--- src/rtl/v_fifo.sv ---
// v_fifo: parameterised synchronous FIFO with valid/ready handshakes on both
// sides. It buffers between producer and consumer pipeline stages, absorbs
// backpressure and reports its occupancy.
//
// Optional feature macro: V_FIFO_BYPASS_EN
//   When defined, an empty FIFO forwards in_data straight to out_data in the
//   same cycle. If the consumer takes it, nothing is written.
//   When undefined, the minimum latency is one cycle. out_vld and out_data
//   then depend only on registered state.
//
// Parameters:
//   W      data width in bits (>=1)
//   N      depth in entries (power of two, >=2)
//   LOG2N  pointer index width, derived from N
//
// Ports:
//   clk       clock; all state updates on the rising edge
//   rst_n     synchronous active-low reset
//   flush     discard every held entry, including a same-cycle push
//   in_vld    producer has data
//   in_data   producer payload
//   in_rdy    FIFO can accept (not full)
//   out_vld   FIFO has data for the consumer
//   out_data  head entry payload, zero when nothing is offered
//   out_rdy   consumer accepts
//   level     entries held, 0..N
//   empty     level == 0
//   full      level == N
module v_fifo #(
  parameter  int W     = 32,
  parameter  int N     = 4,
  localparam int LOG2N = $clog2(N)
) (
  input  logic             clk,
  input  logic             rst_n,
  input  logic             flush,
  input  logic             in_vld,
  input  logic [W-1:0]     in_data,
  output logic             in_rdy,
  output logic             out_vld,
  output logic [W-1:0]     out_data,
  input  logic             out_rdy,
  output logic [LOG2N:0]   level,
  output logic             empty,
  output logic             full
);

  localparam logic [LOG2N:0] PTR_ONE = (LOG2N+1)'(1);

  // Storage is not reset. Entries are only readable between the pointers.
  logic [W-1:0]   r_mem [N];

  // Pointers carry one extra wrap bit. They count modulo 2N, so equal
  // pointers mean empty. Equal index bits with different wrap bits mean full.
  logic [LOG2N:0] r_wr_ptr;
  logic [LOG2N:0] r_rd_ptr;

  logic           w_empty;
  logic           w_full;
  logic           w_push;
  logic           w_pop;
  logic           w_wr_en;
  logic           w_rd_en;
  logic [LOG2N:0] w_push_inc;
  logic [W-1:0]   w_head;

  assign w_empty = (r_wr_ptr == r_rd_ptr);
  assign w_full  = (r_wr_ptr[LOG2N-1:0] == r_rd_ptr[LOG2N-1:0]) &&
                   (r_wr_ptr[LOG2N] != r_rd_ptr[LOG2N]);

  // in_rdy depends only on registered pointers. It has no path from out_rdy.
  assign in_rdy  = ~w_full;
  assign w_push  = in_vld & in_rdy;
  assign w_pop   = out_vld & out_rdy;
  assign w_head  = w_empty ? '0 : r_mem[r_rd_ptr[LOG2N-1:0]];

`ifdef V_FIFO_BYPASS_EN
  logic w_bypass;

  // Empty FIFO with a fresh entry: offer it to the consumer directly.
  assign w_bypass = w_empty & in_vld & ~flush;
  assign out_vld  = ~w_empty | w_bypass;
  assign out_data = w_bypass ? in_data : w_head;
  // An entry consumed through the bypass is never stored.
  assign w_wr_en  = w_push & ~(w_bypass & out_rdy);
`else
  assign out_vld  = ~w_empty;
  assign out_data = w_head;
  assign w_wr_en  = w_push;
`endif

  // A pop only moves the read pointer when it took a stored entry.
  assign w_rd_en    = w_pop & ~w_empty;
  assign w_push_inc = {{LOG2N{1'b0}}, w_push};

  always_ff @(posedge clk) begin
    if (!rst_n) begin
      r_wr_ptr <= '0;
      r_rd_ptr <= '0;
    end else if (flush) begin
      // A same-cycle push is also dropped: the read pointer jumps past it.
      // Any concurrent pop is ignored.
      r_wr_ptr <= r_wr_ptr + w_push_inc;
      r_rd_ptr <= r_wr_ptr + w_push_inc;
    end else begin
      if (w_wr_en) r_wr_ptr <= r_wr_ptr + PTR_ONE;
      if (w_rd_en) r_rd_ptr <= r_rd_ptr + PTR_ONE;
    end
  end

  always_ff @(posedge clk) begin
    if (rst_n && w_wr_en) begin
      r_mem[r_wr_ptr[LOG2N-1:0]] <= in_data;
    end
  end

  // The modulo-2N difference of the pointers is the occupancy, 0..N.
  assign level = r_wr_ptr - r_rd_ptr;
  assign empty = w_empty;
  assign full  = w_full;

  // The producer keeps an offered entry stable until it is taken.
  a_in_hold : assert property (@(posedge clk) disable iff (!rst_n)
    (in_vld && !in_rdy) |=> (in_vld && $stable(in_data)));

  // An offered head entry stays put until popped, unless flushed.
  a_out_hold : assert property (@(posedge clk) disable iff (!rst_n)
    (out_vld && !out_rdy && !flush) |=> (out_vld && $stable(out_data)));

endmodule

--- config.mk ---
export PLATFORM = ihp-sg13g2
export DESIGN_NAME = v_fifo
export DESIGN_NICKNAME = d
export VERILOG_FILES = /design/src/rtl/v_fifo.sv
export SDC_FILE = /design/constraint.sdc
export NUM_CORES = 1
export LEC_CHECK = 0
export BUFFER_PORTS_ARGS = -buffer_cell sg13g2_buf_4
export CAP_MARGIN = 20
export CORE_UTILIZATION = 53
export CTS_BUF_LIST = sg13g2_buf_4 sg13g2_buf_8
export DETAILED_ROUTE_END_ITERATION = 12
export GPL_TIMING_DRIVEN = 0
export PLACE_DENSITY_LB_ADDON = 0.05
export SYNTH_ARGS = -nofsm -noshare
export SYNTH_HDL_FRONTEND = slang
export SYNTH_SLANG_ARGS = --single-unit
--- constraint.sdc ---
create_clock -name clk -period 1.35 [get_ports clk]
set_input_delay 0.135 -clock clk [delete_from_list [all_inputs] [get_ports clk]]
set_output_delay 0.135 -clock clk [all_outputs]
set_load 0.005 [all_outputs]
==> results of run 1 <==
Yosys cell counts, drive strengths merged (2+ instances only):
master and count:
nand2 2, nor2 6, xnor2 5, nand3 5, nor3 11, and3 2, buf 28, and2 33
xor2 2, mux4 32, inv 10, nand4 3, a21oi 4, or4 2, mux2 128, dfrbpq 136
flip-flops by register name, indices dropped and copies added, names as in the netlist, named ones only:
signal / flops
r_mem: 128
r_wr_ptr: 3
r_rd_ptr: 3
worst max-delay path, delay by kind of cell (launching register included):
family                    cells  cell delay, ns
buffers and inverters         6            0.46
DFF                           1            0.20
and+or+nand+nor               2            0.20
xor gates and xnor gates      1            0.12
layer usage:
layer   part of all wire, %  track usage [%]  up-vias
Metal2                   54             22.0     1866
Metal1                    -                -     2159
Metal4                  1.4                0        0
Metal5                    0                0        -
Metal3                   44             13.7       61
cells by family after synthesis:
kind of cell	synth area share, %
flops	57.8
other cells	0.0630
xor+xnor	0.881
buf+inv	4.39
compound gates	0.519
simple gates	5.62
mux	30.7
path summary, 6_finish.rpt:
check                           slack, ns                      from  depth (start not counted)               endpoint
worst max-delay path                -0.08  r_rd_ptr[0]$_SDFFE_PN0P_                          9           out_data[14]
worst min-delay path                 0.04                in_data[9]                          2  r_mem[2][9]$_DFFE_PP_
worst max register to register      -0.07  r_rd_ptr[0]$_SDFFE_PN0P_                         12  r_mem[2][1]$_DFFE_PP_
worst min register to register       0.31     r_mem[1][5]$_DFFE_PP_                          1  r_mem[1][5]$_DFFE_PP_
metrics by stage:
stage	setup TNS [ns]	hold slack [ns]	power (µW)	setup slack, ns	area (µm²)
after floorplan	-2.81	0.264	8750	-0.0235	12500
after global placement	-34.57	0.308	9530	-0.259	13600
after detailed placement	-68.17	0.309	9640	-0.583	13700
after CTS	-9.47	0.00673	14000	-0.111	15800
after global routing	-17.89	0.00649	14600	-0.174	16300
final	-5.53	0.0351	14100	-0.0798	16300
what timing repair did:
item / CTS / global route
resized for setup: 102 / 35
endpoints found under the setup margin: 166 / 170
endpoints found under the hold margin: 0 / 0
pin swaps: 9 / 10
setup buffers: 34 / 13
power by group:
group          switching [µW]  internal, µW
Combinational             800          1850
Sequential                400          7060
Clock                    1320          2670
Total                    2520         11600
cell type report:
cell class | instances | area [µm²]
buffer | 21 | 521
clock buffer | 49 | 1160
clock inverter | 8 | 43.5
fill | 779 | 4840
inverter | 10 | 67.1
multi-input combinational | 239 | 4370
sequential | 136 | 6670
tie | 136 | 987
timing repair buffer | 135 | 2440
==> results.md, run 1 <==
* Critical path's slowest cell: dfrbpq_2
* Post-Layout Cell Count at 734
* HP Class: in -> reg
* Cell count after placement at 645
* Area grow syn2layout at 41.1%
* Max Fclk at between 600 and 700 MHz
* Critical path class: reg -> out
* Starting Density at 54.6%
* Metal4 Wirelength at 289 µm
* Failing checks: max-fanout violations, negative setup slack
* All-layer global routing usage at between 8 and 9%
* Initial DRC count at around 300
* Final worst path period need at 1.43 ns
* Yosys warns at 1
* Setup-failing EPs final at 130
* Final HPWL DP at around 15,000 µm
* Mapped Avg Cell Area at 27.8 µm²
* WL Metal2 at 11,500 µm
* Share of layout cells above drive strength 1 at between 20% and 30%
* Worst Tran Pin Value at between 0.15 and 0.2 ns
* Final core area utilization at between 70 and 80%
* Clock skew at between 0.005 and 0.006 ns
* Max cap viols at 0
* Fin. Hold Viols at 0
* Max incr delay on CP at 0.20 ns
* Via count at 4,086
* Ys flop type: dfrbpq_1
* Site Rows at 38
* Maximum VDD drop at 10,200 µV
* Worst skew pair latency at 0.30 ns
* RSZ-0062 raised after global routing: yes
* Worst path cell trace: xnor2_1, inv_2, nor3_2, inv_2, buf_8, buf_16, buf_16, and2_2, buf_8
* Cts hold-fix bufs at 0
* Tapcells at 0
* Sequential fraction of the synthesis area at ~58%
* DRT Wirelength at around 21,000 µm
* Die height at 182 µm
* Period utilization at 106%
* Largest area contributor in the netlist: dfrbpq_1
* Post-DRT Antenna Nets at 0
* Final worst slack at -0.0798 ns
* CTS tree: done
* First-pass GRT wire length at around 32,000 µm
* CTS Sinks at 136
* Vias per cell at 5.57
* Clock Path Buffers at 3
* DR WL Metal3 at 9380 µm
* GRT overflow at 0
* Initial antenna violation count at 0
* Port buffer count at 74
* Num CTS Buffers at 49
* DR pass1 iterations at 4
* Crit end category: output port
* Vias in the first global route at 4,499
* Slew Limit Fails at 0
* Critical path required time at about 1.2 ns
* Area fraction of the dominant cell type after synthesis at 57.8%
* Post-Syn Instances at 414
* Drc violations at 0
* Most frequent cells in the layout: tiehi (136), dfrbpq_1 (131), mux2_1 (128)
* Antenna diodes at 0
* Rel. slew slack at slightly above 90%
* Largest net degree at the start of global routing at 17
* Leak Pwr at approximately 0.47 µW
* CTS root buffer: buf_8
* Critical path arrival at 1.29 ns
* Avg WL per Cell at 28.9 µm
* Power Density at 866 nW/µm²
* Crit path max fanout at 8
* Routability cong. at 0.496
* Cell area after synthesis at 11,500 µm²
* Seq cells post-synth at between 100 and 150
* DIE WIDTH at 182 µm
* Final net count at roughly 770
* Die area at 33,300 µm²
* Htree depth at 5
* Status: finished, violations left
* Worst-path clk slew at 0.03 ns
* Most common cell after layout, fill and taps aside: tiehi
* Unique cell type count in the Yosys netlist at 25
* Crit start category: flop
* Core Footprint at 21,100 µm²
* I/O pins at 76
* Max-fanout violation count at 1
* Largest cells by area after synthesis: dfrbpq_1 (58%), mux2_1 (20%), mux4_1 (11%), buf_8 (2.9%), and2_1 (2.6%)
(Power assumes the default switching activity.)
==> run 2, diff against run 1 <==
--- a/config.mk
+++ b/config.mk
@@ -7,8 +7,10 @@
 export LEC_CHECK = 0
 export BUFFER_PORTS_ARGS = -buffer_cell sg13g2_buf_4
 export CAP_MARGIN = 20
+export CORE_ASPECT_RATIO = 0.8
 export CORE_UTILIZATION = 53
 export CTS_BUF_LIST = sg13g2_buf_4 sg13g2_buf_8
+export CTS_CLUSTER_DIAMETER = 200
 export DETAILED_ROUTE_END_ITERATION = 12
 export GPL_TIMING_DRIVEN = 0
 export PLACE_DENSITY_LB_ADDON = 0.05
==> constraint.sdc (replaced) <==
create_clock -name clk -period 1.35 [get_ports clk]
set_input_delay 0.0675 -clock clk [delete_from_list [all_inputs] [get_ports clk]]
set_output_delay 0.0675 -clock clk [all_outputs]
set_load 0.005 [all_outputs]
==> run 2 against run 1 <==
- the flow still finishes with violations (max-fanout violations, negative setup slack)
- utilization up 5.5 points
- clock power is 2% higher
- first-iteration DRC count is 15% lower
- critical path type unchanged
==> results.md, run 2 (synthesis gave the netlist of run 1 again) <==
* Status: finished, violations left
* Failing checks: max-fanout violations, negative setup slack
* Critical path arrival at 1.37 ns
* Critical path class: reg -> out
* All-layer global routing usage at 9.09%
* Leak Pwr at 0.447 µW
* CTS root buffer: buf_8
* Period utilization at 106%
* DIE WIDTH at 200 µm
* Place WS at -0.587 ns
* Crit end category: output port
* Vias per cell at roughly 5.6
* CTS tree: done
* Post-Layout Cell Count at 785
* Final net count at 816
* Htree depth at 5
* Drc violations at 0
* Worst Tran Pin Value at 0.180 ns
* Final HPWL DP at 14,700 µm
* Most frequent cells in the layout: tiehi (136), dfrbpq_1 (132), mux2_1 (128)
* Max-fanout violation count at 1
* FF-to-FF path depth at 12
* Final worst path period need at roughly 1.4 ns
* Antenna diodes at 0
* Most common cell after layout, fill and taps aside: tiehi
* Critical path required time at 1.28 ns
* Setup-failing EPs final at 145
* Port buffer count at 74
* Final hold slack at roughly 0.042 ns
* Power Density at 825 nW/µm²
* Post-DRT Antenna Nets at 0
* Core Footprint at 21,100 µm²
* Reg2reg end: r_mem[0][18]$_DFFE_PP_
* Worst-path clk slew at 0.03 ns
* Via count at 4,434
* RSZ-0062 raised after global routing: yes
* DRT Wirelength at 24,200 µm
* Max cap viols at 0
* Max reg flops at 128
* Tapcells at 0
* Initial antenna violation count at 0
* Maximum VDD drop at just over 10,000 µV
* Clock Path Buffers at 3
* Final worst slack at -0.0842 ns
* Num CTS Buffers at 49
* Vias in the first global route at between 4,000 and 5,000
* R2r setup slk at -0.08 ns
* GRT overflow at 0
* Clock skew at roughly 0.009 ns
* Avg WL per Cell at 30.8 µm
* Rel. slew slack at between 90% and 100%
* Max Fclk at approximately 700 MHz
* First-pass GRT wire length at 34,600 µm
* WHS Path Cells at 3
* Routability cong. at ~0.49
* CTS Sinks at 136
* Slew Limit Fails at 0
* CP startpoint: r_wr_ptr[1]$_SDFFE_PN0P_
* Site Rows at 34
* Crit path max fanout at 8
* Crit start category: flop
* Worst skew pair latency at approximately 0.3 ns
* HP Class: in -> reg
* Die area at 33,400 µm²
* Worst Setup EP: out_data[15]
* Fin. Hold Viols at 0
* Share of layout cells above drive strength 1 at 26.9%
* I/O pins at 76
* Die height at approximately 170 µm
* Worst reg2reg startpoint: r_rd_ptr[0]$_SDFFE_PN0P_
* DR pass1 iterations at 4
* Area grow syn2layout at 51.1%
* Starting Density at 54.6%
* Initial DRC count at 263
* Cell count after placement at between 600 and 700
* Largest net degree at the start of global routing at 17
-- run 2: where the power goes --
part	total [µW]	internal, µW	switching (µW)
Combinational	2800	1920	881
Sequential	7500	7050	446
Clock	4060	2670	1390
Total	14400	11600	2720
-- run 2: area by class of cell --
type	instances	area, µm²
Buffer	24	760
Clock buffer	49	1160
Clock inverter	8	43.5
Fill cell	614	3680
Inverter	10	65.3
Multi-Input combinational cell	239	4380
Sequential cell	136	6670
Tie cell	136	987
Timing Repair Buffer	183	3360
-- run 2: critical path, cell delays in order, from the launching register on --
cell and delay [ns]:
dfrbpq_2 0.19, xor2_1 0.13, buf_2 0.12, nor3_2 0.12
inv_2 0.08, buf_16 0.10, buf_16 0.07, buf_16 0.07
and2_1 0.09, buf_4 0.08
-- run 2: how the worst min path moves through the flow --
stage                start                        to  slack [ns]
2_1_floorplan   in_data[0]     r_mem[0][0]$_DFFE_PP_        0.20
3_3_place_gp    in_data[7]     r_mem[2][7]$_DFFE_PP_        0.27
3_5_place_dp   in_data[15]    r_mem[3][15]$_DFFE_PP_        0.28
4_1_cts              rst_n  r_wr_ptr[1]$_SDFFE_PN0P_        0.02
5_1_grt              rst_n  r_rd_ptr[1]$_SDFFE_PN0P_        0.04
6_report             rst_n  r_rd_ptr[1]$_SDFFE_PN0P_        0.04
-- run 2: what timing repair did --
action | 4_1_cts | 5_1_grt
hold endpoints to repair | 128 | 0
gates resized for setup | 110 | 48
endpoints found under the setup margin | 166 | 169
pin swaps | 8 | 10
hold buffers | 32 | 0
setup buffers | 35 | 26
-- run 2: stage by stage --
step	util, %	instance area [µm²]	total power (µW)	TNS, ns
2_1_floorplan	-	12500	8750	-2.81
3_3_place_gp	64.4	13600	9530	-32.78
3_5_place_dp	65.1	13700	9650	-69.48
4_1_cts	79.7	16800	14000	-12.65
5_1_grt	82.5	17400	14900	-21.40
6_report	82.5	17400	14400	-6.53
-- run 2: per-layer routing --
layer	part of all wire (%)	track usage [%]	wire, µm	vias up
Metal1	-	-	-	2262
Metal2	57	22.4	13700	2107
Metal3	42	14.7	10100	65
Metal4	1.5	0	366	0
Metal5	0	0	0	-
